<file path="src/rtl/smag_pkg.sv">
// Shared definitions for the sign-magnitude accumulator slice: FSM state
// encoding and the symmetric saturation limit.
package smag_pkg;

  localparam logic [1:0] IDLE = 2'd0;
  localparam logic [1:0] ACC  = 2'd1;
  localparam logic [1:0] DONE = 2'd2;

  // Largest magnitude a two's complement accumulator of acc_w bits may hold
  // when clamped symmetrically, so its magnitude always fits in acc_w-1 bits.
  function automatic int sat_limit(input int acc_w);
    return (1 << (acc_w - 1)) - 1;
  endfunction

endpackage

</file>
<file path="src/rtl/smag_to_twos.sv">
// Combinational decode of a sign-magnitude value into two's complement.
// A negative zero decodes to plain zero.
module smag_to_twos #(
  parameter int W = 4
) (
  input  logic                sign,
  input  logic [W-1:0]        mag,
  output logic signed [W:0]   value
);

  logic signed [W:0] pos;

  assign pos = $signed({1'b0, mag});

  // Negate the zero-extended magnitude when the sign bit is set.
  always_comb begin
    value = sign ? -pos : pos;
  end

endmodule

</file>
<file path="src/rtl/smag_accumulator.sv">
// Accumulates a burst of sign-magnitude samples into a symmetric saturating
// two's complement total and presents the result as sign-magnitude on a
// valid/ready output.
module smag_accumulator #(
  parameter int MAG_W   = 4,
  parameter int ACC_W   = 8,
  parameter int COUNT_W = 4
) (
  input  logic               clk,
  input  logic               rst,
  input  logic               start,
  input  logic [COUNT_W-1:0] len,
  input  logic               in_valid,
  output logic               in_ready,
  input  logic               in_sign,
  input  logic [MAG_W-1:0]   in_mag,
  output logic               out_valid,
  input  logic               out_ready,
  output logic               out_sign,
  output logic [ACC_W-2:0]   out_mag,
  output logic               out_sat,
  output logic               busy
);

  import smag_pkg::*;

  localparam int                SAT_LIM = sat_limit(ACC_W);
  localparam logic signed [ACC_W:0] SAT_POS = SAT_LIM[ACC_W:0];
  localparam logic signed [ACC_W:0] SAT_NEG = -SAT_POS;

  logic [1:0]               state;
  logic [1:0]               state_next;
  logic signed [ACC_W-1:0]  acc;
  logic signed [ACC_W-1:0]  acc_next;
  logic [COUNT_W-1:0]       cnt;
  logic                     sat;
  logic                     beat;
  logic                     last_beat;
  logic signed [MAG_W:0]    sample;
  logic signed [ACC_W:0]    sample_ext;
  logic signed [ACC_W:0]    sum;
  logic                     clamp;
  logic                     res_neg;
  logic [ACC_W-1:0]         res_abs;

  smag_to_twos #(.W(MAG_W)) u_in_decode (
    .sign  (in_sign),
    .mag   (in_mag),
    .value (sample)
  );

  assign beat       = in_valid & in_ready;
  assign last_beat  = beat && (cnt == COUNT_W'(1));
  assign sample_ext = (ACC_W+1)'(sample);
  // One guard bit above the accumulator so the raw sum can never wrap.
  assign sum        = $signed({acc[ACC_W-1], acc}) + sample_ext;

  // Clamp the widened sum back into the symmetric range.
  always_comb begin
    // NOTE: every output of a combinational block gets a default first, so no path leaves it unassigned and no latch is inferred.
    acc_next = sum[ACC_W-1:0];
    clamp    = 1'b0;
    if (sum > SAT_POS) begin
      acc_next = SAT_POS[ACC_W-1:0];
      clamp    = 1'b1;
    end else if (sum < SAT_NEG) begin
      acc_next = SAT_NEG[ACC_W-1:0];
      clamp    = 1'b1;
    end
  end

  // Re-encode the post-beat total as sign and magnitude; zero is always positive.
  always_comb begin
    res_neg = acc_next[ACC_W-1];
    res_abs = res_neg ? -acc_next : acc_next;
  end

  // State register.
  always_ff @(posedge clk or posedge rst) begin
    // NOTE: sequential state uses non-blocking assignments so every flop samples pre-edge values.
    if (rst) state <= IDLE;
    else     state <= state_next;
  end

  // Next-state logic.
  always_comb begin
    state_next = state;
    case (state)
      IDLE:    if (start) state_next = (len == '0) ? DONE : ACC;
      ACC:     if (last_beat) state_next = DONE;
      DONE:    if (out_ready) state_next = IDLE;
      default: state_next = IDLE;
    endcase
  end

  // Only in_ready is a direct decode of the current state.
  always_comb begin
    in_ready = (state == ACC);
  end

  // Registered status flags, loaded from the upcoming state.
  always_ff @(posedge clk or posedge rst) begin
    if (rst) begin
      out_valid <= 1'b0;
      busy      <= 1'b0;
    end else begin
      out_valid <= (state_next == DONE);
      busy      <= (state_next != IDLE);
    end
  end

  // Accumulator, beat counter, sticky saturation flag and result registers.
  always_ff @(posedge clk or posedge rst) begin
    if (rst) begin
      acc      <= '0;
      cnt      <= '0;
      sat      <= 1'b0;
      out_sign <= 1'b0;
      out_mag  <= '0;
      out_sat  <= 1'b0;
    end else begin
      case (state)
        IDLE: begin
          if (start) begin
            acc <= '0;
            cnt <= len;
            sat <= 1'b0;
            if (len == '0) begin
              out_sign <= 1'b0;
              out_mag  <= '0;
              out_sat  <= 1'b0;
            end
          end
        end
        ACC: begin
          if (beat) begin
            acc <= acc_next;
            cnt <= cnt - COUNT_W'(1);
            sat <= sat | clamp;
            if (last_beat) begin
              out_sign <= res_neg;
              out_mag  <= res_abs[ACC_W-2:0];
              out_sat  <= sat | clamp;
            end
          end
        end
        default: ;
      endcase
    end
  end

endmodule

</file>
<file path="config.mk">
export PLATFORM = ihp-sg13g2
export DESIGN_NAME = smag_accumulator
export DESIGN_NICKNAME = d
export VERILOG_FILES = /design/src/rtl/smag_pkg.sv /design/src/rtl/smag_to_twos.sv /design/src/rtl/smag_accumulator.sv
export SDC_FILE = /design/constraint.sdc
export NUM_CORES = 1
export LEC_CHECK = 0
export ABC_CLOCK_PERIOD_IN_PS = 1900
export BUFFER_PORTS_ARGS = -buffer_cell sg13g2_buf_2
export CAP_MARGIN = 10
export CORE_MARGIN = 18
export CORE_UTILIZATION = 40
export DETAILED_ROUTE_END_ITERATION = 10
export GPL_TIMING_DRIVEN = 0
export PLACE_DENSITY_LB_ADDON = 0.1
export REMOVE_ABC_BUFFERS = 1
export SLEW_MARGIN = 20
export SYNTH_ARGS = -nofsm -noshare
export SYNTH_HDL_FRONTEND = slang
export SYNTH_SLANG_ARGS = --single-unit
export TNS_END_PERCENT = 1
</file>
<file path="constraint.sdc">
create_clock -name clk -period 1.9 [get_ports clk]
set_input_delay 0.19 -clock clk [delete_from_list [all_inputs] [get_ports clk]]
set_output_delay 0.19 -clock clk [all_outputs]
set_load 0.02 [all_outputs]
</file>
# Word-level counts from Yosys, hierarchy flattened
# Cells that the tools add are included.
# word_totals
reg_bits	26
input_bits	14
output_inout_bits	12
wordCells	65
# classes
addsub	4
order_cmp	2
n_eq_ne	8
n_mux	33
bitwise	2
reduce_logical	7
# ops
op	n
7-bit 2-to-1 mux	5
8-bit 2-to-1 mux	4
8-bit one-hot mux with 2 select lines	1
7-bit one-hot mux with 2 select lines	1
1-bit 2-to-1 mux	10
8-bit by 5-bit adder with 9-bit output	1
9-bit by 8-bit > comparator with 1-bit output, second input constant	1
9-bit by 8-bit < comparator with 1-bit output, second input constant	1
2-bit 2-to-1 mux	4
4-bit 2-to-1 mux	2
4-bit one-hot mux with 2 select lines	1
7-bit negation	1
1-bit one-hot mux with 2 select lines	3
2-bit one-hot mux with 3 select lines	1
5-bit 2-to-1 mux	1
4-bit negation with 5-bit output	1
5-bit AND reduction	1
2-bit == test, second input constant	2
4-bit by 1-bit == test with 1-bit output, second input constant	1
4-bit logical NOT	1
2-bit by 1-bit != test with 1-bit output, second input constant	2
2-bit != test, second input constant	2
2-bit nonzero test	2
4-bit by 1-bit subtractor with 4-bit output, second input constant	1
other kinds (6)	6

# Logic depth before layout (Yosys ltp)
# Gate-level depths: netlist of run 1.
# logic_depth
ltp_word	11
mapped_depth	13
ltp_nobuf	10

# By module
# Synthesis of run 1 repeated with hierarchy kept, for this count alone.
# hier_totals
cells_unflattened	266
area_unflattened_um2	3514.3
# modules_own_cells
mod	instances	cells_each	area_per_inst_um2	seq_area_each_um2
smag_accumulator	1	255	3403.6	1224.7
smag_to_twos	1	11	110.7	0.0

# Least setup slack after synthesis of run 1
# No wires, ideal clock.
# synth_timing
path_kind	input -> register
start	input in_mag[1]
end	register out_mag[1]
setup_time_ns	0.119
arrival_ns	1.634
required_time_ns	1.781
path_slack_ns	0.146
cell_stages	12
path_buffers	2
path_cell_list	buf_16 -> nand2b_1 -> a221oi_1 -> or3_2 -> nand4_1 -> buf_4 -> a221oi_1 -> nor2_1 -> nor3_1 -> a21o_1 -> a221oi_1 -> or2_1
# synth_between
elab_chain_cells	11
word_cells_on_any_way	12
classes_between	add/sub (3); order compare (2); mux (7)
# synth_lines
element	line_no	text
from (decl)	smag_accumulator.sv:16	input logic [MAG_W-1:0] in_mag,
4-bit negation with 5-bit output	smag_to_twos.sv:17	value = sign ? -pos : pos;
5-bit 2-to-1 mux *	smag_to_twos.sv:17	
8-bit by 5-bit adder with 9-bit output *	smag_accumulator.sv:56	assign sum = $signed({acc[ACC_W-1], acc}) + sample_ext;
9-bit by 8-bit < comparator with 1-bit output	smag_accumulator.sv:66	end else if (sum < SAT_NEG) begin
8-bit 2-to-1 mux	smag_accumulator.sv:66	
8-bit 2-to-1 mux *	smag_accumulator.sv:63	if (sum > SAT_POS) begin
7-bit negation	smag_accumulator.sv:75	res_abs = res_neg ? -acc_next : acc_next;
7-bit 2-to-1 mux *	smag_accumulator.sv:75	
7-bit 2-to-1 mux *	smag_accumulator.sv:140	if (last_beat) begin
7-bit 2-to-1 mux *	smag_accumulator.sv:136	if (beat) begin
7-bit one-hot mux with 2 select lines *	smag_accumulator.sv:122	case (state)
to (signal assigned)	smag_accumulator.sv:142	out_mag <= res_abs[ACC_W-2:0];
to (decl)	smag_accumulator.sv:20	output logic [ACC_W-2:0] out_mag,
# Every way passes the cells marked *; elsewhere a longest branch is shown, timed or not. The select of a mux whose other input is x is not followed.
# A chain may end at the register's enable or synchronous reset.

# Worst setup path after layout of run 1
# layout_timing
start	register acc[0]
end	register out_mag[1]
# layout_between
elab_chain_cells	9
word_cells_on_any_way	10
classes_between	add/sub (2); order compare (2); mux (6)
# layout_lines
element	line_no	text
from (decl)	smag_accumulator.sv:33	logic signed [ACC_W-1:0] acc;
from (signal assigned)	smag_accumulator.sv:137	acc <= acc_next;
8-bit by 5-bit adder with 9-bit output *	smag_accumulator.sv:56	
9-bit by 8-bit < comparator with 1-bit output	smag_accumulator.sv:66	
8-bit 2-to-1 mux	smag_accumulator.sv:66	
8-bit 2-to-1 mux *	smag_accumulator.sv:63	
7-bit negation	smag_accumulator.sv:75	
7-bit 2-to-1 mux *	smag_accumulator.sv:75	
7-bit 2-to-1 mux *	smag_accumulator.sv:140	
7-bit 2-to-1 mux *	smag_accumulator.sv:136	
7-bit one-hot mux with 2 select lines *	smag_accumulator.sv:122	
# Marked as above.

==> run_results.csv, run 1 <==
group,metric,value,unit
placement,io_buffer_count,25,
run_status,status,"finished clean",
placement,hpwl,5569,um
cells_and_area,drive_above_1_share,0.1770,
clocking,ctsHoldBuffers,0,
synthesis,synth_cells,272,
cells_and_area,finalNonFillerCells,339,
power,irDropWorstVdd,6.146,mV
setup_path,worst-setup-path-type,"reg -> reg",
global_route,grt_max_degree,9,
floorplanning,die_h,130.1,um
synthesis,ys_ff_latch,25,
global_route,antenna_found_initial,0,
hold_path,hp-class,"in -> reg",
timing,rsz0062_at_grt,"yes",
clocking,cts_buffers,5,
placement,finalWeightedCongestion,0.4738,
timing,relSlewSlack,0.8730,
floorplanning,ios,26,
routing,dr.pass1.iters,4,
timing,setup_tns,0,ps
synthesis,synth_seq_area_share,0.3456,
global_route,grt-ovfl-total,0,
synthesis,syn_avg_cell_area,13.03,um^2
routing,num_vias,2023,
synthesis,netlist.area_leader.share,0.3456,
global_route,grt_pass1_vias,2070,
cells_and_area,layout_commonest_cell,"o21ai_1",
global_route,grt_pass1_wl,11920,um
clocking,h-tree-depth,2,
routing,drt-total-wl,7467,um
clocking,root_buffer,"buf_4",
timing,min_period,1834,ps
synthesis,synth_area,3544,um^2
floorplanning,num_rows,24,
floorplanning,die_w,130.1,um
clocking,cts_sinks,25,
cells_and_area,syn2layout_area_growth,18.38,%
setup_path,arrival,1910,ps
routing,post_drt_wl_per_cell,22.03,um
cells_and_area,final_cell_mix,"38 x o21ai_1, 36 x buf_1, 29 x buf_2",
routing,drc,0,
timing,maxSlewViolCount,0,
cells_and_area,diodes,0,
clocking,clock_latency,190,ps
cells_and_area,fillers,538,
routing,antenna_left,0,
timing,tightest_slew,318.4,ps
cells_and_area,nets,352,
synthesis,synth_top_cell_by_area,"dfrbpq_1",
timing,skew,3.254,ps
clocking,cts_tree,"built",
synthesis,synth.top_cells.by_area,"dfrbpq_1 35%, o21ai_1 9.7%, nor2_1 5.9%",
power,leakagePower,282.6,nW
setup_path,worstSetupEndpointType,"flop",
synthesis,synthFlopType,"dfrbpq_1",
setup_path,cp-start-kind,"flop",
floorplanning,core_area,8491,um^2
flow_run,cap_violations,0,
timing,fmax,545.1,MHz
synthesis,ys_types,31,
setup_path,cp_max_fo,8,
floorplanning,initial_core_util,0.4173,
timing,setup_viol,0,
floorplanning,taps,0,
clocking,clkTransAtPathRegs,50,ps
placement,placed_cells,305,
floorplanning,die-area,16930,um^2
timing,fin_crit_sh,0.9655,
synthesis,yosysWarnings,1,
clocking,ctsLongestPathBuffers,2,
setup_path,critPathRequiredTime,1980,ps
routing,drtIter0Drc,135,
power,p_per_area,651.6,nW/um^2
global_route,grt_usage,0.05988,
timing,drv_fanout,0,
timing,final-hold-violation-count,0,
routing,viasPerCell,5.968,
[flip-flops by register name (all words and copies together), names as in the netlist]
signal,flops
state,1
cnt,4
acc,8
busy,1
out_mag,7
out_valid,1
sat,1
out_sign,1
out_sat,1
[Yosys cell counts (3+ instances only)]
cell,n
a21o_1,5
a21oi_1,23
a221oi_1,4
a22oi_1,7
and2_1,7
buf_1,8
buf_2,3
dfrbpq_1,25
inv_1,19
nand2_1,25
nand2b_1,11
nand3_1,12
nand4_1,4
nor2_1,29
nor2b_1,7
nor3_1,6
nor4_1,7
o21ai_1,38
or2_1,5
xnor2_1,8
xor2_1,5
[kinds of logic after synthesis]
| family | after synthesis | synth area share |
|---|---|---|
| xor+xnor | 13 | 0.05326 |
| simple gates | 122 | 0.3021 |
| buf+inv | 33 | 0.07681 |
| mux | 2 | 0.01024 |
| compound gates | 77 | 0.2119 |
| flops | 25 | 0.3456 |
[what timing repair did]
item	in CTS	in global routing
setup buffers	7	20
gates resized for setup	8	25
gates cloned	0	0
setup endpoints to repair	17	18
pin swaps	5	17
endpoints found under the hold margin	0	0
[worst max-delay path, cell delays in order, from the launching register on]
cell	delay, ps
dfrbpq_2	210
inv_1	70
a221oi_1	220
or3_2	170
nand4_1	120
buf_4	120
nand3_1	50
and4_2	220
buf_4	130
nor3_1	50
a21o_1	110
a221oi_1	150
or2_1	110
[layout make-up]
type / instances / area [um^2] / area share
repair buffers: 73 / 667.7 / 0.1592
inverters: 19 / 105.2 / 0.02509
clock buffers: 5 / 72.58 / 0.01730
multi-input cells: 214 / 2105 / 0.5017
flip-flops and latches: 25 / 1228 / 0.2928
clock inverters: 3 / 16.33 / 0.003893
[metrics by stage]
stage | worst slack, ps | hold WS (ps) | utilization | total power [W] | instance area [um^2]
2_1_floorplan | 8.435 | 278.8 | - | 0.001974 | 3375
3_3_place_gp | -488.6 | 280.1 | 0.4241 | 0.002291 | 3602
3_5_place_dp | -718.4 | 281.3 | 0.4429 | 0.002354 | 3761
4_1_cts | -7.104 | 166.4 | 0.4643 | 0.002606 | 3943
5_1_grt | -86.68 | 166.3 | 0.4940 | 0.002949 | 4195
6_report | 65.63 | 173.9 | 0.4940 | 0.002734 | 4195
[layer usage]
layer   routed length (um)  GRT usage  vias up
Metal1                   -          -     1090
Metal2                4003     0.1464      894
Metal3                3341    0.09895       39
Metal4                 123          0        0
Metal5                   0          0        -
[final timing paths]
| kind | start | end | slack, ps | cells past startpoint |
|---|---|---|---|---|
| max | acc[0]$_DFFE_PP0P_ | out_mag[1]$_DFFE_PP0P_ | 70 | 12 |
| max in group asynchronous | rst | busy$_DFF_PP0_ | 1000 | 5 |
| min | len[0] | cnt[0]$_DFFE_PP0P_ | 170 | 3 |
| min reg2reg | out_mag[5]$_DFFE_PP0P_ | out_mag[5]$_DFFE_PP0P_ | 290 | 2 |
| max reg2reg | acc[0]$_DFFE_PP0P_ | out_mag[1]$_DFFE_PP0P_ | 70 | 12 |
| min in group asynchronous | rst | cnt[3]$_DFFE_PP0P_ | 330 | 3 |
[power breakdown]
part	total [W]	switching [W]	internal, W
clock network	0.000218	0.000115	0.000102
logic	0.00139	0.000804	0.000587
registers	0.00112	0.000105	0.00102
Power figures use the tool's default switching activity.
==> run 2: changes to the inputs <==
--- a/config.mk
+++ b/config.mk
@@ -8,7 +8,7 @@
 export ABC_CLOCK_PERIOD_IN_PS = 1900
 export BUFFER_PORTS_ARGS = -buffer_cell sg13g2_buf_2
 export CAP_MARGIN = 10
-export CORE_MARGIN = 18
+export CORE_MARGIN = 22
 export CORE_UTILIZATION = 40
 export DETAILED_ROUTE_END_ITERATION = 10
 export GPL_TIMING_DRIVEN = 0
==> run 2 against run 1 <==
Setup slack better by 9.4 ps. Largest power group unchanged. Sequential share of layout area is 0.11 points higher. Clock power hardly changed. Global-route usage down 0.80 points. Maximum frequency increased by 0.51%. Worst hold slack worse by 4.5 ps. Sequential power barely moved.
==> run_results.csv, run 2 (synthesis results as in run 1) <==
group,metric,value,unit
routing,drt-total-wl,7258,um
cells_and_area,nets,349,
routing,post_drt_wl_per_cell,21.60,um
placement,hpwl,5595,um
placement,io_buffer_count,25,
cells_and_area,final_cell_mix,"38 x o21ai_1, 32 x buf_1, 31 x buf_2",
cells_and_area,syn2layout_area_growth,17.92,%
setup_path,critPathTopFamily,"simple AND/OR/NAND/NOR gates",
global_route,grt_pass1_vias,2019,
hold_path,hp-class,"in -> reg",
setup_path,worstSetupEndpointType,"flop",
global_route,grt_max_degree,9,
timing,skew,3.708,ps
power,irDropWorstVdd,4.240,mV
cells_and_area,drive_above_1_share,0.1905,
clocking,root_buffer,"buf_4",
placement,finalWeightedCongestion,0.5044,
setup_path,cp_max_fo,7,
timing,fin_crit_sh,0.9605,
floorplanning,core_area,8491,um^2
clocking,clkTransAtPathRegs,50,ps
clocking,clock_latency,190,ps
floorplanning,die_w,138.1,um
timing,drv_fanout,0,
cells_and_area,diodes,0,
routing,drtIter0Drc,137,
setup_path,crit_path_frequent_cell,"a221oi_1",
timing,rsz0062_at_grt,"yes",
placement,placed_area,3754,um^2
global_route,grt_usage,0.05190,
timing,tightest_slew,313.0,ps
floorplanning,ios,26,
cells_and_area,utilization,0.4921,
setup_path,worst-setup-path-type,"reg -> reg",
routing,drc,0,
power,power.total,0.002714,W
timing,final-hold-violation-count,0,
power,p_per_area,649.5,nW/um^2
clocking,cts_buffers,5,
run_status,status,"finished clean",
clocking,cts_sinks,25,
floorplanning,die_h,138.1,um
flow_run,cap_violations,0,
cells_and_area,final_area,4179,um^2
global_route,gr-max-usage-layer,"Metal2",
setup_path,critPathRequiredTime,1980,ps
timing,setup_tns,0,ps
global_route,grt_pass1_wl,11700,um
setup_path,arrival,1900,ps
timing,maxSlewViolCount,0,
setup_path,path_buf_inv,5,
timing,relSlewSlack,0.8752,
clocking,cts_tree,"built",
setup_path,cp_slowest_cell,"dfrbpq_2",
cells_and_area,reg_top3,"acc (8), out_mag (7), cnt (4)",
floorplanning,taps,0,
timing,min_period,1825,ps
routing,viasPerCell,5.955,
floorplanning,initial_core_util,0.4173,
clocking,h-tree-depth,2,
timing,hold_ws,169.5,ps
timing,setup_viol,0,
cells_and_area,layout_commonest_cell,"o21ai_1",
routing,antenna_left,0,
setup_path,slowest_delay,200,ps
global_route,grt-ovfl-total,0,
global_route,grt_use_metal3,0.08915,
routing,num_vias,2001,
timing,fmax,547.9,MHz
clocking,ctsLongestPathBuffers,2,
floorplanning,die-area,19080,um^2
power,leakagePower,285.0,nW
setup_path,cp-start-kind,"flop",
global_route,grtUsagemetal2,0.1222,
cells_and_area,largest_register,"acc",
cells_and_area,largest_reg_flops,8,
routing,dr.pass1.iters,4,
global_route,use_metal4,0,
floorplanning,num_rows,24,
global_route,antenna_found_initial,0,
setup_path,path_cells,"buf_8, o21ai_1, a221oi_1, buf_2, or3_2, nand4_1, buf_4, buf_1, a221oi_1, buf_2, nor2_2, nor3_2, a21o_1, a221oi_1, or2_1",
run 2: cell types whose count changed in the layout (fill, tap and decap cells not counted):
cell    previous run  this run
and2_2             2         1
buf_8              3         2
and2_1             5         6
nor3_2             1         2
buf_1             36        32
nor3_1             6         5
nor2_2             2         4
inv_4              0         1
inv_1             21        20
buf_2             29        31
nor2_1            27        25
run 2: path summary, 6_finish.rpt:
path                       cells after the start                   start                     end  slack, ps
min in group asynchronous                      3                     rst      cnt[3]$_DFFE_PP0P_        330
max in group asynchronous                      5                     rst  out_mag[4]$_DFFE_PP0P_       1030
setup / recovery                              15      acc[0]$_DFFE_PP0P_  out_mag[1]$_DFFE_PP0P_         70
hold reg to reg                                2  out_mag[5]$_DFFE_PP0P_  out_mag[5]$_DFFE_PP0P_        290
setup reg to reg                              15      acc[0]$_DFFE_PP0P_  out_mag[1]$_DFFE_PP0P_         70
hold / removal                                 3                  len[0]      cnt[0]$_DFFE_PP0P_        170
run 2: final cells by class:
cell class,count,area [um^2]
fill,544,4313
multi-input combinational,214,2117
sequential,25,1228
timing repair buffer,70,633.2
inverter,19,110.7
clock buffer,5,72.58
clock inverter,3,16.33
run 2: metal layers:
metal	wire (um)	up-vias	share of wire
Metal4	77	0	0.011
Metal2	3870	884	0.53
Metal1	-	1084	-
Metal5	0	-	0
Metal3	3309	33	0.46
run 2: timing repair:
item | 4_1_cts | 5_1_grt
pin swaps | 8 | 16
gates cloned | 0 | 0
setup endpoints to repair | 17 | 17
gates resized for setup | 15 | 17
setup buffers | 15 | 10
hold buffers | 0 | 0
run 2: power by group:
group	total, W	internal [W]	switching (W)
Sequential	0.00113	0.00102	0.000106
Combinational	0.00137	0.000576	0.000792
Clock	0.000221	0.000102	0.000119
Total	0.00271	0.00170	0.00102
run 2: tightest hold or removal path, delay by kind of cell:
kind	cells	cell delay, ps
simple gates	2	80
buf+inv	1	60
run 2: stage by stage:
step	setup WS (ps)	instances
detailed placement	-807.1	304
global placement	-532.5	283
finish	74.99	336
global route	-79.84	336
CTS	1.023	327
floorplan	8.435	258
==> run 3: changes to the inputs <==
--- a/config.mk
+++ b/config.mk
@@ -5,6 +5,7 @@
 export SDC_FILE = /design/constraint.sdc
 export NUM_CORES = 1
 export LEC_CHECK = 0
+export ABC_AREA = 1
 export ABC_CLOCK_PERIOD_IN_PS = 1900
 export BUFFER_PORTS_ARGS = -buffer_cell sg13g2_buf_2
 export CAP_MARGIN = 10
==> run 3 against run 2 <==
Clock-buffer cell count did not move. Core utilization grew 2.9 points. Worst hold slack improved by 25 ps. Via count down 21%. First-iteration DRC count shrank 63%. Non-clock buffer count fell by 7. Critical path depth increased by 6. Sequential cell count did not move. Maximum frequency fell by 1.4%. Total power is 2.7% higher. Cell count down 9.8%. Critical path type is now in -> reg.
==> run_results.csv, run 3 <==
group,metric,value,unit
timing,hold_ws,194.8,ps
power,leakagePower,226.5,nW
timing,setup_tns,0,ps
placement,placed_cells,271,
timing,setup_viol,0,
synthesis,synth_cells,236,
power,p_per_area,747.9,nW/um^2
timing,tightest_slew,278.6,ps
global_route,antenna_found_initial,0,
global_route,grt_usage,0.05000,
cells_and_area,multi_input_area,1604,um^2
floorplanning,core_area,7145,um^2
synthesis,synthFlopType,"dfrbpq_1",
setup_path,path_buf_inv,3,
timing,drv_fanout,0,
setup_path,cp_max_fo,4,
hold_path,hp-class,"in -> reg",
synthesis,ys_types,24,
floorplanning,die-area,17010,um^2
synthesis,synth_top_cell_by_area,"dfrbpq_1",
cells_and_area,drive_above_1_share,0.2178,
routing,drc,0,
timing,fin_crit_sh,0.9745,
routing,antenna_left,0,
synthesis,syn_avg_cell_area,12.65,um^2
synthesis,ys_ff_latch,25,
routing,dr.pass1.iters,4,
synthesis,yosys-top-cells-count,"75 x nand2_1, 34 x inv_1, 27 x nand3_1",
cells_and_area,utilization,0.5216,
clocking,cts_tree,"built",
floorplanning,die_h,130.4,um
power,irDropWorstVdd,6.433,mV
placement,finalWeightedCongestion,0.4895,
timing,skew,10.07,ps
hold_path,hp-start,"start",
synthesis,synth.top_cells.by_area,"dfrbpq_1 41%, nand2_1 18%, nand3_1 8.2%",
timing,maxSlewViolCount,0,
cells_and_area,final_cell_mix,"62 x nand2_1, 34 x inv_1, 34 x buf_1",
clocking,clock_latency,200,ps
setup_path,critPathRequiredTime,1980,ps
floorplanning,initial_core_util,0.4180,
timing,rsz0062_at_grt,"yes",
clocking,root_buffer,"buf_4",
synthesis,synth_most_common_cell,"nand2_1",
routing,post_drt_wl_per_cell,20.38,um
run_status,status,"finished clean",
floorplanning,taps,0,
cells_and_area,nets,316,
global_route,grt_pass1_wl,9684,um
cells_and_area,syn2layout_area_growth,24.79,%
setup_path,worstSetupStartpoint,"in_sign",
setup_path,slowest_delay,130,ps
setup_path,critPathTopFamily,"simple AND/OR/NAND/NOR gates",
global_route,grt_pass1_vias,1631,
global_route,grt-ovfl-total,0,
cells_and_area,layout_commonest_cell,"nand2_1",
synthesis,synth_seq_area_share,0.4101,
setup_path,arrival,1930,ps
setup_path,crit_path_frequent_cell,"nand2_2",
cells_and_area,largest_register,"acc",
setup_path,cp_slowest_cell,"nor2b_2",
cells_and_area,fillers,457,
synthesis,netlist.area_leader.share,0.4101,
synthesis,synth_area,2987,um^2
timing,relSlewSlack,0.8889,
cells_and_area,largest_reg_flops,8,
setup_path,worst-setup-path-type,"in -> reg",
cells_and_area,diodes,0,
clocking,ctsHoldBuffers,0,
floorplanning,die_w,130.4,um
setup_path,path_cells,"buf_2, nor2b_2, xnor2_1, xnor2_1, o21ai_1, nand2_1, nand2_2, nand2_2, nand3_1, nand3_1, nand3_1, nand2_2, buf_8, nand2_2, buf_1, nand2_1, nand2_2, nand2_2, nand2_1, nand3_1, nand2_1",
cells_and_area,regArea,1227,um^2
routing,drtIter0Drc,51,
timing,fmax,540.1,MHz
setup_path,cp-start-kind,"primary input",
clocking,h-tree-depth,2,
floorplanning,ios,26,
placement,io_buffer_count,25,
clocking,cts_sinks,25,
global_route,grt_max_degree,9,
timing,min_period,1852,ps
placement,hpwl,4701,um
cells_and_area,finalNonFillerCells,303,
routing,drt-total-wl,6176,um
floorplanning,num_rows,22,
routing,viasPerCell,5.244,
cells_and_area,reg_top3,"acc (8), out_mag (7), cnt (4)",
setup_path,worstSetupEndpointType,"flop",
timing,final-hold-violation-count,0,
clocking,cts_buffers,5,
setup_path,r2r-start,"acc[0]$_DFFE_PP0P_",
synthesis,yosysWarnings,1,
routing,num_vias,1589,
clocking,ctsLongestPathBuffers,2,
flow_run,cap_violations,0,
clocking,clkTransAtPathRegs,50,ps
==> run 3: cell types whose count changed in the layout (fill, tap and decap cells not counted), moves of 6 or more <==
cell and change:
a21oi_1 -16, and2_1 -6, buf_2 -7, inv_1 +14, nand2_1 +39, nand2_2 +15
nand2b_1 -9, nand3_1 +15, nor2_1 -15, nor2b_1 -6, o21ai_1 -20
==> run 3: layer usage <==
layer,wire [um],up-vias,GRT usage
Metal1,-,904,-
Metal2,3592,664,0.1330
Metal3,2485,21,0.07436
Metal4,99,0,0
Metal5,0,-,0
==> run 3: repair_timing <==
item	in CTS	in global routing
gates resized for setup	10	27
setup buffers	10	15
pin swaps	9	20
setup endpoints to repair	12	14
==> run 3: final cells by class <==
class	count	area share
multi-input cells	173	0.4304
flip-flops and latches	25	0.3291
repair buffers	63	0.1655
inverters	34	0.05112
clock buffers	5	0.01947
clock inverters	3	0.004382
==> run 3: path summary, 6_finish.rpt <==
kind / end / slack (ps) / depth (start not counted)
min reg2reg: out_mag[1]$_DFFE_PP0P_ / 290 / 2
max: out_mag[4]$_DFFE_PP0P_ / 50 / 21
min: state[0]$_DFF_PP0_ / 190 / 3
max in group asynchronous: out_mag[3]$_DFFE_PP0P_ / 1270 / 4
max reg2reg: out_mag[4]$_DFFE_PP0P_ / 110 / 20
min in group asynchronous: state[0]$_DFF_PP0_ / 440 / 4
==> run 3: worst min-delay path: stages <==
cell and delay, ps:
buf_2 60, nand2_1 50, nand2_1 50
==> run 3: power by group <==
group          internal [W]  switching, W
logic              0.000581      0.000851
registers           0.00104     0.0000874
clock network      0.000102      0.000126
==> run 3: kinds of logic (layout without fill, tap and decap cells) <==
family / Yosys count / in the layout / synth area share
flops: 25 / 25 / 0.4101
compound gates: 27 / 27 / 0.08503
xor+xnor: 12 / 12 / 0.05832
mux: 1 / 1 / 0.006075
simple gates: 133 / 133 / 0.3633
buf+inv: 38 / 105 / 0.07716
==> run 3: metrics by stage <==
step                      setup slack (ps)  total power (W)  area, um^2
after floorplan                      81.03         0.001990        2941
after global placement              -441.7         0.002298        3168
after detailed placement            -402.0         0.002350        3270
after CTS                          -0.9175         0.002656        3469
after global routing                -101.6         0.003005        3727
final                                48.44         0.002787        3727
